File: src/rtl/mips_pkg.sv
// mips_pkg: shared fetch-stage types and constants
package mips_pkg;
  typedef enum logic [1:0] {BOOT, RUN, FAULT} fetch_state_t;
  localparam int INSTR_BYTES = 4;
  localparam int JUMP_INDEX_W = 26;
endpackage

File: src/rtl/if_pc_fetch_unit.sv
// if_pc_fetch_unit: IF-stage PC owner with redirect, stall, flush and sticky fetch-fault trap
module if_pc_fetch_unit
  import mips_pkg::*;
#(
  parameter int ADDR_SIZE = 32,
  parameter int MEM_DEPTH = 1024,
  parameter logic [ADDR_SIZE-1:0] RESET_VECTOR = '0
) (
  input  logic                    clk,
  input  logic                    rst_n,
  input  logic                    PCWrite,
  input  logic                    IF_IDWrite,
  input  logic                    branch_taken,
  input  logic [ADDR_SIZE-1:0]    branch_target,
  input  logic                    jump,
  input  logic [JUMP_INDEX_W-1:0] jump_index,
  output logic [ADDR_SIZE-1:0]    read_address,
  output logic                    IF_Flush,
  output logic [ADDR_SIZE-1:0]    if_id_pc_plus4,
  output logic                    if_id_valid,
  output logic                    fetch_fault,
  output logic [ADDR_SIZE-1:0]    fault_pc
);
  localparam logic [ADDR_SIZE-1:0] LP_LAST_PC = ADDR_SIZE'(MEM_DEPTH - INSTR_BYTES);

  fetch_state_t           r_state, w_next_state;
  logic [ADDR_SIZE-1:0]   r_pc, w_next_pc, w_pc_plus4, w_jump_pc;
  logic [ADDR_SIZE-1:0]   r_if_id_pc_plus4, r_fault_pc;
  logic                   r_if_id_valid, r_fetch_fault;
  logic                   w_bad, w_flush;

  assign w_pc_plus4 = r_pc + ADDR_SIZE'(INSTR_BYTES);
  assign w_jump_pc  = {r_if_id_pc_plus4[ADDR_SIZE-1 -: 4], jump_index, 2'b00};
  assign w_bad      = (r_pc[1:0] != 2'b00) || (r_pc > LP_LAST_PC);

  // Next state, next PC and flush; a bad PC beats any redirect or stall
  always_comb begin
    w_next_state = r_state;
    w_next_pc    = r_pc;
    w_flush      = 1'b0;
    case (r_state)
      BOOT: begin
        w_flush      = 1'b1;
        w_next_state = RUN;
      end
      RUN: begin
        if (w_bad) begin
          w_flush      = 1'b1;
          w_next_state = FAULT;
        end else if (PCWrite) begin
          w_flush   = branch_taken || jump;
          w_next_pc = branch_taken ? branch_target : jump ? w_jump_pc : w_pc_plus4;
        end
      end
      default: w_flush = 1'b1;
    endcase
  end

  // PC, IF/ID and fault registers; flush clears IF/ID even while IF_IDWrite is low
  always_ff @(posedge clk or negedge rst_n) begin
    if (!rst_n) begin
      r_state          <= BOOT;
      r_pc             <= RESET_VECTOR;
      r_if_id_pc_plus4 <= '0;
      r_if_id_valid    <= 1'b0;
      r_fetch_fault    <= 1'b0;
      r_fault_pc       <= '0;
    end else begin
      r_state <= w_next_state;
      r_pc    <= w_next_pc;
      if (w_flush) begin
        r_if_id_pc_plus4 <= '0;
        r_if_id_valid    <= 1'b0;
      end else if (IF_IDWrite) begin
        r_if_id_pc_plus4 <= w_pc_plus4;
        r_if_id_valid    <= 1'b1;
      end
      if (r_state == RUN && w_bad) begin
        r_fetch_fault <= 1'b1;
        r_fault_pc    <= r_pc;
      end
    end
  end

  assign read_address   = r_pc;
  assign IF_Flush       = w_flush;
  assign if_id_pc_plus4 = r_if_id_pc_plus4;
  assign if_id_valid    = r_if_id_valid;
  assign fetch_fault    = r_fetch_fault;
  assign fault_pc       = r_fault_pc;
endmodule

File: config.mk
export PLATFORM = ihp-sg13g2
export DESIGN_NAME = if_pc_fetch_unit
export DESIGN_NICKNAME = d
export VERILOG_FILES = /design/src/rtl/mips_pkg.sv /design/src/rtl/if_pc_fetch_unit.sv
export SDC_FILE = /design/constraint.sdc
export NUM_CORES = 1
export LEC_CHECK = 0
export BUFFER_PORTS_ARGS = -buffer_cell sg13g2_buf_4
export CAP_MARGIN = 0
export CORE_MARGIN = 35
export CORE_UTILIZATION = 43
export CTS_CLUSTER_SIZE = 4
export DETAILED_ROUTE_END_ITERATION = 8
export PLACE_DENSITY_LB_ADDON = 0.25
export SYNTH_ARGS = -nofsm -noshare
export SYNTH_HDL_FRONTEND = slang
export SYNTH_SLANG_ARGS = --single-unit
File: constraint.sdc
create_clock -name clk -period 1.2 [get_ports clk]
set_input_delay 0.06 -clock clk [delete_from_list [all_inputs] [get_ports clk]]
set_output_delay 0.06 -clock clk [all_outputs]
set_load 0.005 [all_outputs]
# Yosys cells after proc, flatten, opt, wreduce, memory -nomap -nowiden
# Cells that the tools add are included.
# totals
reg_bits,100
in_bits,64
# classes
n_addsub,1
order_cmp,1
n_eq_ne,2
n_mux,11
bitwise_logic,1
n_reduce_logical,9
# op_table
cell,n
$mux W32,4
$add A32 B3 Y32 const B,1
$gt A32 B10 Y1 const B,1
$reduce_bool A2 Y1,3
$mux W1,5
$pmux W2 S2,1
$reduce_and A3 Y1,1
$eq A2 B1 Y1 const B,1
$logic_not A2 Y1,1
$logic_or A1 B1 Y1,2
$mux W2,1
$ne A2 B2 Y1 const B,1
$reduce_and A2 Y1,1
$logic_and A1 B1 Y1,1
$not A1 Y1,1

# Longest topological paths before layout
# Gate-level depths: netlist of run 1.
# depth
ltp_word,5
depth_mapped,7
depth_no_buf,5

# Worst setup path after synthesis of run 1
# Ideal clock, no wire load.
# synth_timing
path_type,register to register
startpoint,"register r_pc[10], in the netlist read_address[10]"
endpoint,"register r_pc[8], in the netlist read_address[8]"
setup_time_ps,119
arrival_time_ps,1138
required_time_ps,1081
setup_slack_ps,-57
stages_incl_launch_ff,7
path_buffers,1
synth_period_minus_slack_ps,1257
cell_sequence,dfrbpq_1 > nor4_2 > nand4_1 > or4_1 > buf_2 > a21o_1 > a21o_1
# synth_via
elab_chain_cells,4
# synth_lines
item,line_no,source
"start, declared",if_pc_fetch_unit.sv:27,"logic [ADDR_SIZE-1:0] r_pc, w_next_pc, w_pc_plus4, w_jump_pc;"
"start signal, assigned",if_pc_fetch_unit.sv:70,r_pc <= w_next_pc;
$gt A32 B10 Y1,if_pc_fetch_unit.sv:34,assign w_bad = (r_pc[1:0] != 2'b00) || (r_pc > LP_LAST_PC);
$logic_or A1 B1 Y1,if_pc_fetch_unit.sv:34,
$not A1 Y1 (no line),n/a,
$reduce_and A3 Y1 (no line),n/a,
# No other way between the ends.
# A chain may end at the register's enable or synchronous reset.

# Final worst setup path of run 1
# layout_timing
startpoint,"register r_pc[10], in the netlist read_address[10]"
endpoint,"register r_pc[2], in the netlist read_address[2]"
# The elaborated chain is that of the path after synthesis.

==> reports/qor.json, run 1 <==
{
  "gp_routability_congestion": {"value": 0.569},
  "rsz0062_at_grt": {"value": "true"},
  "timing.final.hold_violations": {"value": 0},
  "tritoncts_num_sinks": {"value": 77},
  "detailed_place_hpwl": {"value": 16.5, "unit": "mm"},
  "clock-skew-final": {"value": 6.08, "unit": "ps"},
  "critPathCaptureType": {"value": "register"},
  "grt_antenna_before_repair": {"value": 0},
  "outcome": {"value": "finished with violations"},
  "pre_cts_slack": {"value": -118, "unit": "ps"},
  "critPathLaunchType": {"value": "register"},
  "yosys_warnings": {"value": 1},
  "layout_common_cells": {"value": "buf_4, dfrbpq_1, buf_1"},
  "yosys_most_used_dff": {"value": "dfrbpq_1"},
  "detail_route.vias_per_cell": {"value": 5.46},
  "final_min_period_over_clock_period": {"value": 120, "unit": "%"},
  "worstPathCellList": {"value": "nor4_2 -> nand4_1 -> buf_4 -> buf_2 -> or4_1 -> buf_2 -> buf_8 -> or4_1 -> nand3_1"},
  "drt_iter0_markers": {"value": 169},
  "num_vias": {"value": 3523},
  "max-cap-violations": {"value": 0},
  "portBuffers": {"value": 139},
  "library_cells_used_by_synthesis": {"value": 29},
  "start_util": {"value": 45.1, "unit": "%"},
  "post_route_worst_setup_slack": {"value": -236, "unit": "ps"},
  "layout.cells.most_common": {"value": "buf_4"},
  "count_of_state_elements_after_synthesis": {"value": 77},
  "synth.yosys.seq_area_share": {"value": 58.6, "unit": "%"},
  "nFillCells": {"value": 587},
  "clock_tree_from_tritoncts": {"value": "done"},
  "slew-limit-headroom": {"value": 86.9, "unit": "%"},
  "route.detailed.drc": {"value": 0},
  "critical_path.max_stage_delay": {"value": 210, "unit": "ps"},
  "post_route_cells_drive_above_1_share": {"value": 31.0, "unit": "%"},
  "grt_first_pass_wirelength": {"value": 29.8, "unit": "mm"},
  "boundaryPins": {"value": 163},
  "syn_to_final_growth": {"value": 63.5, "unit": "%"},
  "power.density": {"value": 546, "unit": "nW/um2"},
  "avgSynthCellArea": {"value": 17.8, "unit": "um2"},
  "netlist_instances": {"value": 361},
  "grt-ovfl-total": {"value": 0},
  "antenna-diode-count": {"value": 0},
  "pin_count_of_the_biggest_net_entering_global_routing": {"value": 17},
  "ant_nets": {"value": 0},
  "critical_path_peak_fanout": {"value": 6},
  "fin_setup_tns": {"value": -10820, "unit": "ps"},
  "crit_arrival": {"value": 1650, "unit": "ps"},
  "critical_path.slowest_cell": {"value": "or4_1"},
  "firstDrtPassIters": {"value": 4},
  "drv_fanout": {"value": 1},
  "setup.worst_path.class": {"value": "reg2reg"},
  "die_area": {"value": 37000, "unit": "um2"},
  "core_area": {"value": 14300, "unit": "um2"},
  "first_global_vias": {"value": 3771},
  "die_w": {"value": 192, "unit": "um"},
  "worst_hold_path_type": {"value": "in2reg"},
  "ir_drop": {"value": 6740, "unit": "uV"},
  "cts.clk_slew.worst_paths": {"value": 30, "unit": "ps"},
  "postRouteWirelength": {"value": 21.2, "unit": "mm"},
  "gr-usage-all-layers": {"value": 7.38, "unit": "%"},
  "chipHeight": {"value": 192, "unit": "um"},
  "tightestPinTransition": {"value": 329, "unit": "ps"},
  "synth_area": {"value": 6440, "unit": "um2"},
  "timing.critical_path.required": {"value": 1410, "unit": "ps"},
  "cts_buffers": {"value": 17},
  "clk_root_buffer_cell": {"value": "buf_4"},
  "leakagePower": {"value": 0.342, "unit": "uW"},
  "violations": {"value": "max-fanout violations, negative setup slack"},
  "finalCriticalPeriod": {"value": 1440, "unit": "ps"},
  "taps": {"value": 0},
  "cts-htree-levels": {"value": 4},
  "timing.hold.ws": {"value": 16.2, "unit": "ps"},
  "final_net_count": {"value": 696},
  "setup_viol_count_final": {"value": 74},
  "max_clock_freq": {"value": 0.696, "unit": "GHz"},
  "clk_path_buf_depth": {"value": 2},
  "timing.final.max_slew_violations": {"value": 0},
  "placementRows": {"value": 31},
  "wire_per_inst": {"value": 32.8, "unit": "um"},
  "worstSkewPairLatency": {"value": 330, "unit": "ps"}
}
## cell usage after synthesis, types with 4 or more instances
cell / instances / area [um2]
a21o_1: 11 / 140
a21oi_1: 17 / 154
a22oi_1: 20 / 217
buf_1: 36 / 261
buf_2: 5 / 45.4
dfrbpq_1: 77 / 3770
inv_1: 25 / 136
mux2_1: 11 / 200
nand2_1: 30 / 218
nand2b_1: 9 / 81.6
nand3_1: 4 / 36.3
nor2_1: 22 / 160
nor2b_1: 8 / 72.6
nor3_1: 5 / 45.4
nor4_1: 4 / 43.5
nor4_2: 4 / 87.1
o21ai_1: 47 / 426
xnor2_1: 6 / 87.1
## worst paths after layout
path / to / slack [ps] / cells after the start / startpoint
worst min-delay path: read_address[10] / 20 / 4 / branch_target[10]
min in group asynchronous: fault_pc[2] / 330 / 2 / rst_n
worst max-delay path: read_address[2] / -240 / 9 / read_address[10]
worst min register to register: fault_pc[4] / 280 / 2 / fault_pc[4]
max in group asynchronous: read_address[20] / 390 / 4 / rst_n
worst max register to register: read_address[2] / -240 / 9 / read_address[10]
## per-stage QoR
stage	total power [uW]	util, %	std cells	instance area (um2)
CTS	5760	72.0	638	10300
detailed placement	3810	63.1	558	9010
global placement	3810	63.1	558	9010
global route	5920	73.7	645	10500
floorplan	3540	-	383	6630
finish	5740	73.7	645	10500
## flip-flops by register name, indices dropped and copies added (netlist names)
register	cells
fetch_fault	1
fault_pc	32
if_id_pc_plus4	9
r_state	2
read_address	32
if_id_valid	1
## metal layers
metal	global-route usage, %	vias to the layer above	wire (um)
Metal5	0	-	0
Metal2	18.0	1636	11300
Metal3	12.0	76	9400
Metal1	-	1811	-
Metal4	0.166	0	502
## power breakdown
part / switching (uW) / internal [uW] / total [uW]
Sequential: 29.8 / 3340 / 3370
Clock: 718 / 1120 / 1840
Combinational: 217 / 318 / 535
## cell type report
class	instances	area [um2]	share of cell area (%)
Inverter	25	136	1.29
Sequential cell	77	3780	35.9
Multi-Input combinational cell	214	2210	21.0
Clock buffer	29	479	4.55
Tie cell	23	167	1.59
Timing Repair Buffer	274	3730	35.5
Clock inverter	3	16.3	0.155
## critical path, delay by kind of cell (launching register included)
| kind | cells | cell delay [ps] |
|---|---|---|
| flops | 1 | 190 |
| buf+inv | 4 | 390 |
| simple gates | 5 | 750 |
## cells by family after synthesis
logic type / count (synthesis) / synth area share (%)
other: 1 / 0.113
AOI/OAI and AO/OA: 98 / 15.2
muxes: 11 / 3.10
DFF: 77 / 58.6
buffers and inverters: 69 / 7.55
and+or+nand+nor: 97 / 13.6
xor gates and xnor gates: 8 / 1.80
## timing repair
item / in CTS / in global routing
setup buffers: 4 / 6
pin swaps: 4 / 11
gates cloned: 0 / 0
resized for setup: 5 / 21
setup endpoints to repair: 65 / 77
hold endpoints to repair: 32 / 2
hold buffers: 44 / 2
Note: power is estimated with default switching activity, not from simulation.
==> inputs of run 2 (changes only) <==
- CORE_UTILIZATION: 43 -> 44
- CTS_BUF_LIST: not set -> sg13g2_buf_4
==> run 2 against run 1 <==
Net effect: the run still ends with max-fanout violations, negative setup slack unresolved; combinational power shrank 12%; setup slack gained 40 ps; clock skew grew 2.3 ps; utilization shrank 1.7 points; largest power group unchanged.
==> reports/qor.json, run 2 (synthesized netlist as in run 1, its figures left out) <==
{
  "outcome": {"value": "finished with violations"},
  "violations": {"value": "max-fanout violations, negative setup slack"},
  "num_vias": {"value": 3378, "change": "-4.1%"},
  "ir_drop": {"value": 12600, "unit": "uV", "change": "+86%"},
  "pin_count_of_the_biggest_net_entering_global_routing": {"value": 17, "change": "unchanged"},
  "core_area": {"value": 14100, "unit": "um2", "change": "-1.2%"},
  "grt-ovfl-total": {"value": 0, "change": "unchanged"},
  "critical_path_peak_fanout": {"value": 7, "change": "+1"},
  "timing.final.hold_violations": {"value": 0, "change": "unchanged"},
  "multi_input_logic_area": {"value": 2310, "unit": "um2", "change": "+4.5%"},
  "layout_common_cells": {"value": "buf_4, dfrbpq_1, buf_1"},
  "finalCriticalPeriod": {"value": 1400, "unit": "ps", "change": "-39.6 ps"},
  "clock-skew-final": {"value": 8.37, "unit": "ps", "change": "+2.29 ps"},
  "detail_route.vias_per_cell": {"value": 5.46, "change": "about the same"},
  "max-cap-violations": {"value": 0, "change": "unchanged"},
  "clk_root_buffer_cell": {"value": "buf_4"},
  "r2r_slack": {"value": -200, "unit": "ps", "change": "+40 ps"},
  "worst-r2r-cell-count": {"value": 8, "change": "-1"},
  "chipHeight": {"value": 191, "unit": "um", "change": "-0.73%"},
  "crit_arrival": {"value": 1570, "unit": "ps", "change": "-80 ps"},
  "die_area": {"value": 36500, "unit": "um2", "change": "-1.5%"},
  "hold_path.startpoint": {"value": "jump_index[25]"},
  "critPathCaptureType": {"value": "register"},
  "cts.clk_slew.worst_paths": {"value": 50, "unit": "ps", "change": "+20 ps"},
  "start_util": {"value": 45.6, "unit": "%", "change": "+0.54 points"},
  "wire_per_inst": {"value": 31.7, "unit": "um", "change": "-3.5%"},
  "grt_first_pass_wirelength": {"value": 27.5, "unit": "mm", "change": "-7.8%"},
  "firstDrtPassIters": {"value": 5, "change": "+1"},
  "gp_routability_congestion": {"value": 0.570, "change": "+0.28%"},
  "timing.final.max_slew_violations": {"value": 0, "change": "unchanged"},
  "ant_nets": {"value": 0, "change": "unchanged"},
  "post_dp_cell_area": {"value": 8980, "unit": "um2", "change": "-0.36%"},
  "clock_tree_from_tritoncts": {"value": "done"},
  "cts-htree-levels": {"value": 4, "change": "unchanged"},
  "tritoncts_num_sinks": {"value": 77, "change": "unchanged"},
  "die_w": {"value": 191, "unit": "um", "change": "-0.73%"},
  "slew-limit-headroom": {"value": 89.3, "unit": "%", "change": "+2.4 points"},
  "max_clock_freq": {"value": 0.716, "unit": "GHz", "change": "+2.8%"},
  "rsz0062_at_grt": {"value": "true"},
  "detailed_place_hpwl": {"value": 16.1, "unit": "mm", "change": "-2.2%"},
  "stdcell_count": {"value": 619, "change": "-4.0%"},
  "grt_antenna_before_repair": {"value": 0, "change": "unchanged"},
  "setup_viol_count_final": {"value": 67, "change": "-9.5%"},
  "final_min_period_over_clock_period": {"value": 116, "unit": "%", "change": "-3.3 points"},
  "worst_r2r_dst": {"value": "read_address[8]"},
  "post_route_cells_drive_above_1_share": {"value": 36.5, "unit": "%", "change": "+5.5 points"},
  "route.detailed.drc": {"value": 0, "change": "unchanged"},
  "post_route_worst_setup_slack": {"value": -196, "unit": "ps", "change": "+39.6 ps"},
  "worstSkewPairLatency": {"value": 290, "unit": "ps", "change": "-40 ps"},
  "nFillCells": {"value": 592, "change": "+0.85%"},
  "place_inst": {"value": 555, "change": "-0.54%"},
  "critPathLaunchType": {"value": "register"},
  "final-seq-area": {"value": 3780, "unit": "um2", "change": "about the same"},
  "topRoutingLayerUsed": {"value": "Metal4"},
  "setup.worst_path.class": {"value": "reg2reg"},
  "antenna-diode-count": {"value": 0, "change": "unchanged"},
  "taps": {"value": 0, "change": "unchanged"},
  "clk_path_buf_depth": {"value": 2, "change": "unchanged"},
  "fin_setup_tns": {"value": -8220, "unit": "ps", "change": "+2600 ps"},
  "final_util": {"value": 71.9, "unit": "%", "change": "-1.7 points"},
  "timing.critical_path.required": {"value": 1380, "unit": "ps", "change": "-30 ps"},
  "first_global_vias": {"value": 3588, "change": "-4.9%"},
  "tightestPinTransition": {"value": 267, "unit": "ps", "change": "-61.4 ps"},
  "routed-wl-metal3": {"value": 9.30, "unit": "mm", "change": "-1.1%"},
  "syn_to_final_growth": {"value": 57.7, "unit": "%"},
  "drv_fanout": {"value": 1, "change": "unchanged"},
  "metal2Wirelength": {"value": 9.87, "unit": "mm", "change": "-12%"},
  "critical_path.reg2reg.startpoint": {"value": "read_address[13]"},
  "finalInstanceArea": {"value": 10200, "unit": "um2", "change": "-3.5%"},
  "cts_buffers": {"value": 17, "change": "unchanged"},
  "worst_hold_path_type": {"value": "in2reg"},
  "layout.cells.most_common": {"value": "buf_4"},
  "boundaryPins": {"value": 163, "change": "unchanged"},
  "drt_iter0_markers": {"value": 151, "change": "-11%"},
  "metal4_length": {"value": 430, "unit": "um", "change": "-14%"},
  "hold_path_stages": {"value": 3, "change": "-1"},
  "leakagePower": {"value": 0.350, "unit": "uW", "change": "+2.3%"},
  "postRouteWirelength": {"value": 19.6, "unit": "mm", "change": "-7.4%"},
  "min_to": {"value": "read_address[27]"},
  "power.density": {"value": 492, "unit": "nW/um2", "change": "-9.8%"},
  "gr-usage-all-layers": {"value": 6.94, "unit": "%", "change": "-0.45 points"},
  "final_net_count": {"value": 671, "change": "-3.6%"},
  "portBuffers": {"value": 139, "change": "unchanged"},
  "placementRows": {"value": 31, "change": "unchanged"}
}
==> run 2: cell types whose count changed in the layout (fill, tap and decap cells not counted), sizes merged <==
cell,previous run,this run
dlygate4sd3,46,21
buf,257,245
inv,28,39
==> run 2: per-stage QoR <==
| step | hold slack, ps | power [uW] | setup WS [ps] |
|---|---|---|---|
| 2_1_floorplan | 157 | 3540 | 0.857 |
| 3_3_place_gp | 250 | 3800 | -81.1 |
| 3_5_place_dp | 253 | 3810 | -110 |
| 4_1_cts | 0.428 | 4990 | -185 |
| 5_1_grt | 3.08 | 5160 | -266 |
| 6_report | 16.5 | 5000 | -196 |
==> run 2: timing repair <==
item / 4_1_cts / 5_1_grt
setup buffers: 10 / 4
hold buffers: 16 / 5
gates resized for setup: 48 / 17
gates cloned: 0 / 0
pin swaps: 22 / 9
setup endpoints to repair: 64 / 77
endpoints found under the hold margin: 17 / 5
==> run 2: critical path, stage by stage, from the launching register on <==
cell and delay (ps):
dfrbpq_1 190, nor4_2 180, nand4_1 130, buf_4 110, buf_1 70, or4_1 250, buf_8 130, a21o_1 100
a21o_1 110
==> run 2: worst max-delay path by stage <==
stage | start | endpoint | slack [ps] | depth (start not counted)
6_report | read_address[13] | read_address[8] | -200 | 8
5_1_grt | read_address[13] | fault_pc[29] | -270 | 8
4_1_cts | read_address[13] | IF_Flush | -190 | 6
3_5_place_dp | read_address[10] | fault_pc[14] | -110 | 8
3_3_place_gp | read_address[10] | fault_pc[25] | -80 | 8
2_1_floorplan | read_address[31] | read_address[8] | 0.9 | 6
==> run 2: cell type report <==
cell class	count	share of cell area [%]
Clock buffer	17	2.43
Clock inverter	14	0.751
Inverter	25	1.34
Multi-Input combinational cell	214	22.8
Sequential cell	77	37.2
Tie cell	23	1.64
Timing Repair Buffer	249	33.9
==> run 2: per-layer routing <==
metal   vias up  track usage (%)
Metal1     1759                -
Metal2     1544             16.1
Metal3       75             12.0
Metal4        0           0.0954
Metal5        -                0
==> run 2: power by group <==
part | total (uW) | internal, uW | switching, uW
registers | 3360 | 3330 | 30.7
logic | 471 | 267 | 204
clock network | 1160 | 551 | 613
total | 5000 | 4150 | 848
==> inputs of run 3 (changes only) <==
--- a/config.mk
+++ b/config.mk
@@ -9,9 +9,8 @@
 export CAP_MARGIN = 0
 export CORE_MARGIN = 35
-export CORE_UTILIZATION = 44
-export CTS_BUF_LIST = sg13g2_buf_4
+export CORE_UTILIZATION = 43
 export CTS_CLUSTER_SIZE = 4
 export DETAILED_ROUTE_END_ITERATION = 8
-export PLACE_DENSITY_LB_ADDON = 0.25
+export PLACE_DENSITY = 0.77
 export SYNTH_ARGS = -nofsm -noshare
 export SYNTH_HDL_FRONTEND = slang
==> constraint.sdc (replaced) <==
create_clock -name clk -period 1.2 [get_ports clk]
set_input_delay 0.18 -clock clk [delete_from_list [all_inputs] [get_ports clk]]
set_output_delay 0.18 -clock clk [all_outputs]
set_load 0.005 [all_outputs]
==> run 3 against run 2 <==
Net effect: critical endpoint is now fault_pc[30]; combinational power is 8.9% lower; power is 12% higher; sequential share of layout area is 1.3 points higher; clock power is 56% higher; first-iteration DRC count is 9.9% lower; via count is 3.3% lower; the run still ends with max-fanout violations, negative setup slack unresolved; flip-flop and latch count stayed put.
==> reports/qor.json, run 3 (synthesized netlist as in run 1, its figures left out) <==
{
  "first_global_vias": {"value": 3541, "change": "-1.3%"},
  "pin_count_of_the_biggest_net_entering_global_routing": {"value": 17, "change": "unchanged"},
  "tightestPinTransition": {"value": 358, "unit": "ps", "change": "+90.4 ps"},
  "violations": {"value": "max-fanout violations, negative setup slack"},
  "detailed_place_hpwl": {"value": 16.4, "unit": "mm", "change": "+2.1%"},
  "setup.worst_path.class": {"value": "reg2reg"},
  "grt-ovfl-total": {"value": 0, "change": "unchanged"},
  "postRouteWirelength": {"value": 19.3, "unit": "mm", "change": "-1.3%"},
  "timing.final.hold_violations": {"value": 0, "change": "unchanged"},
  "worstPathBufferInverterCount": {"value": 4, "change": "+1"},
  "die_area": {"value": 37000, "unit": "um2", "change": "+1.5%"},
  "worstSkewPairLatency": {"value": 330, "unit": "ps", "change": "+40 ps"},
  "cp_top_family": {"value": "buffers and inverters"},
  "r2r_slack": {"value": -270, "unit": "ps", "change": "-70 ps"},
  "metal2Wirelength": {"value": 9.86, "unit": "mm", "change": "about the same"},
  "start_util": {"value": 45.1, "unit": "%", "change": "-0.54 points"},
  "timing.hold.ws": {"value": 47.6, "unit": "ps", "change": "+31.1 ps"},
  "critPathLaunchType": {"value": "register"},
  "clock_tree_from_tritoncts": {"value": "done"},
  "firstDrtPassIters": {"value": 4, "change": "-1"},
  "outcome": {"value": "finished with violations"},
  "clk_root_buffer_cell": {"value": "buf_4"},
  "core_area": {"value": 14300, "unit": "um2", "change": "+1.2%"},
  "drv_fanout": {"value": 1, "change": "unchanged"},
  "post_route_worst_setup_slack": {"value": -268, "unit": "ps", "change": "-71.3 ps"},
  "layout.cells.most_common": {"value": "buf_4"},
  "antenna-diode-count": {"value": 0, "change": "unchanged"},
  "detail_route.vias_per_cell": {"value": 5.48, "change": "+0.48%"},
  "cts-htree-levels": {"value": 4, "change": "unchanged"},
  "placementRows": {"value": 31, "change": "unchanged"},
  "finalCriticalPeriod": {"value": 1470, "unit": "ps", "change": "+71.3 ps"},
  "layout_common_cells": {"value": "buf_4, dfrbpq_1, buf_1"},
  "num_vias": {"value": 3268, "change": "-3.3%"},
  "max_clock_freq": {"value": 0.681, "unit": "GHz", "change": "-4.9%"},
  "cts_buffers": {"value": 17, "change": "unchanged"},
  "rsz0062_at_grt": {"value": "true"},
  "critPathMostFrequentCell": {"value": "buf_4"},
  "gr-usage-all-layers": {"value": 6.87, "unit": "%", "change": "-0.069 points"},
  "grt_first_pass_wirelength": {"value": 27.5, "unit": "mm", "change": "about the same"},
  "grt_antenna_before_repair": {"value": 0, "change": "unchanged"},
  "timing.final.max_slew_violations": {"value": 0, "change": "unchanged"},
  "route.detailed.drc": {"value": 0, "change": "unchanged"},
  "taps": {"value": 0, "change": "unchanged"},
  "critical_path.slowest_cell": {"value": "buf_4"},
  "fin_setup_tns": {"value": -12460, "unit": "ps", "change": "-4250 ps"},
  "metal4_length": {"value": 175, "unit": "um", "change": "-59%"},
  "portBuffers": {"value": 139, "change": "unchanged"},
  "clk_path_buf_depth": {"value": 2, "change": "unchanged"},
  "wire_per_inst": {"value": 32.4, "unit": "um", "change": "+2.5%"},
  "final_net_count": {"value": 648, "change": "-3.4%"},
  "nFillCells": {"value": 638, "change": "+7.8%"},
  "critical_path.max_stage_delay": {"value": 200, "unit": "ps", "change": "-50 ps"},
  "ir_drop": {"value": 18100, "unit": "uV", "change": "+44%"},
  "boundaryPins": {"value": 163, "change": "unchanged"},
  "power.density": {"value": 571, "unit": "nW/um2", "change": "+16%"},
  "setup_viol_count_final": {"value": 77, "change": "+15%"},
  "clock-skew-final": {"value": 4.37, "unit": "ps", "change": "-4.00 ps"},
  "ant_nets": {"value": 0, "change": "unchanged"},
  "timing.critical_path.required": {"value": 1410, "unit": "ps", "change": "+30 ps"},
  "critPathCaptureType": {"value": "register"},
  "critical_path_peak_fanout": {"value": 6, "change": "-1"},
  "crit_arrival": {"value": 1680, "unit": "ps", "change": "+110 ps"},
  "worstPathCellList": {"value": "nor4_2 -> nand4_1 -> buf_4 -> buf_2 -> o21ai_1 -> buf_4 -> buf_8 -> mux2_1"},
  "pre_cts_slack": {"value": -146, "unit": "ps", "change": "-36.2 ps"},
  "leakagePower": {"value": 0.373, "unit": "uW", "change": "+6.7%"},
  "post_route_cells_drive_above_1_share": {"value": 35.9, "unit": "%", "change": "-0.60 points"},
  "worst_hold_path_type": {"value": "in2reg"},
  "routed-wl-metal3": {"value": 9.29, "unit": "mm", "change": "about the same"},
  "tritoncts_num_sinks": {"value": 77, "change": "unchanged"},
  "syn_to_final_growth": {"value": 52.5, "unit": "%"},
  "final_min_period_over_clock_period": {"value": 122, "unit": "%", "change": "+5.9 points"},
  "slew-limit-headroom": {"value": 85.7, "unit": "%", "change": "-3.6 points"},
  "die_w": {"value": 192, "unit": "um", "change": "+0.73%"},
  "chipHeight": {"value": 192, "unit": "um", "change": "+0.73%"},
  "drt_iter0_markers": {"value": 136, "change": "-9.9%"},
  "gp_routability_congestion": {"value": 0.610, "change": "+7.0%"},
  "cts.clk_slew.worst_paths": {"value": 30, "unit": "ps", "change": "-20 ps"},
  "max-cap-violations": {"value": 0, "change": "unchanged"}
}
## run 3: final timing paths
check / from / endpoint / cells past startpoint
worst max-delay path: read_address[13] / fault_pc[30] / 8
worst min-delay path: branch_target[29] / read_address[29] / 2
worst max register to register: read_address[13] / fault_pc[30] / 8
worst min register to register: fault_pc[27] / fault_pc[27] / 2
max in group asynchronous: rst_n / fault_pc[15] / 3
min in group asynchronous: rst_n / fault_pc[25] / 1
## run 3: per-stage QoR
step	power (uW)	instances	area, um2	util [%]
4_1_cts	5630	593	9710	68.0
3_5_place_dp	3820	556	9020	63.1
2_1_floorplan	3540	383	6630	-
6_report	5610	596	9820	68.7
3_3_place_gp	3810	556	9020	63.1
5_1_grt	5790	596	9820	68.7
## run 3: cell type report
| cell class | instances | area (um2) | share of cell area (%) |
|---|---|---|---|
| tie cells | 23 | 167 | 1.70 |
| flip-flops and latches | 77 | 3780 | 38.5 |
| clock inverters | 3 | 16.3 | 0.166 |
| multi-input cells | 214 | 2260 | 23.0 |
| inverters | 25 | 136 | 1.39 |
| clock buffers | 28 | 472 | 4.80 |
| repair buffers | 226 | 2990 | 30.5 |
## run 3: repair_timing
item	4_1_cts	5_1_grt
pin swaps	20	13
hold buffers	0	0
resized for setup	22	19
setup endpoints to repair	66	77
setup buffers	6	3
## run 3: power breakdown
part,total (uW),internal [uW],switching (uW)
Combinational,429,231,197
Sequential,3370,3340,29.2
Clock,1810,1110,697
Total,5610,4680,924
## run 3: worst reg2reg max path, delay by kind of cell, from the launching register on
| kind | cells | stage delay [ps] |
|---|---|---|
| AOI/OAI and AO/OA | 1 | 180 |
| buffers and inverters | 4 | 500 |
| DFF | 1 | 190 |
| muxes | 1 | 150 |
| and+or+nand+nor | 2 | 340 |
## run 3: per-layer routing
| metal | vias to the layer above | GRT usage, % | part of all wire, % |
|---|---|---|---|
| Metal3 | 49 | 11.9 | 48 |
| Metal1 | 1715 | - | - |
| Metal5 | - | 0 | 0 |
| Metal4 | 0 | 0 | 0.91 |
| Metal2 | 1504 | 16.0 | 51 |
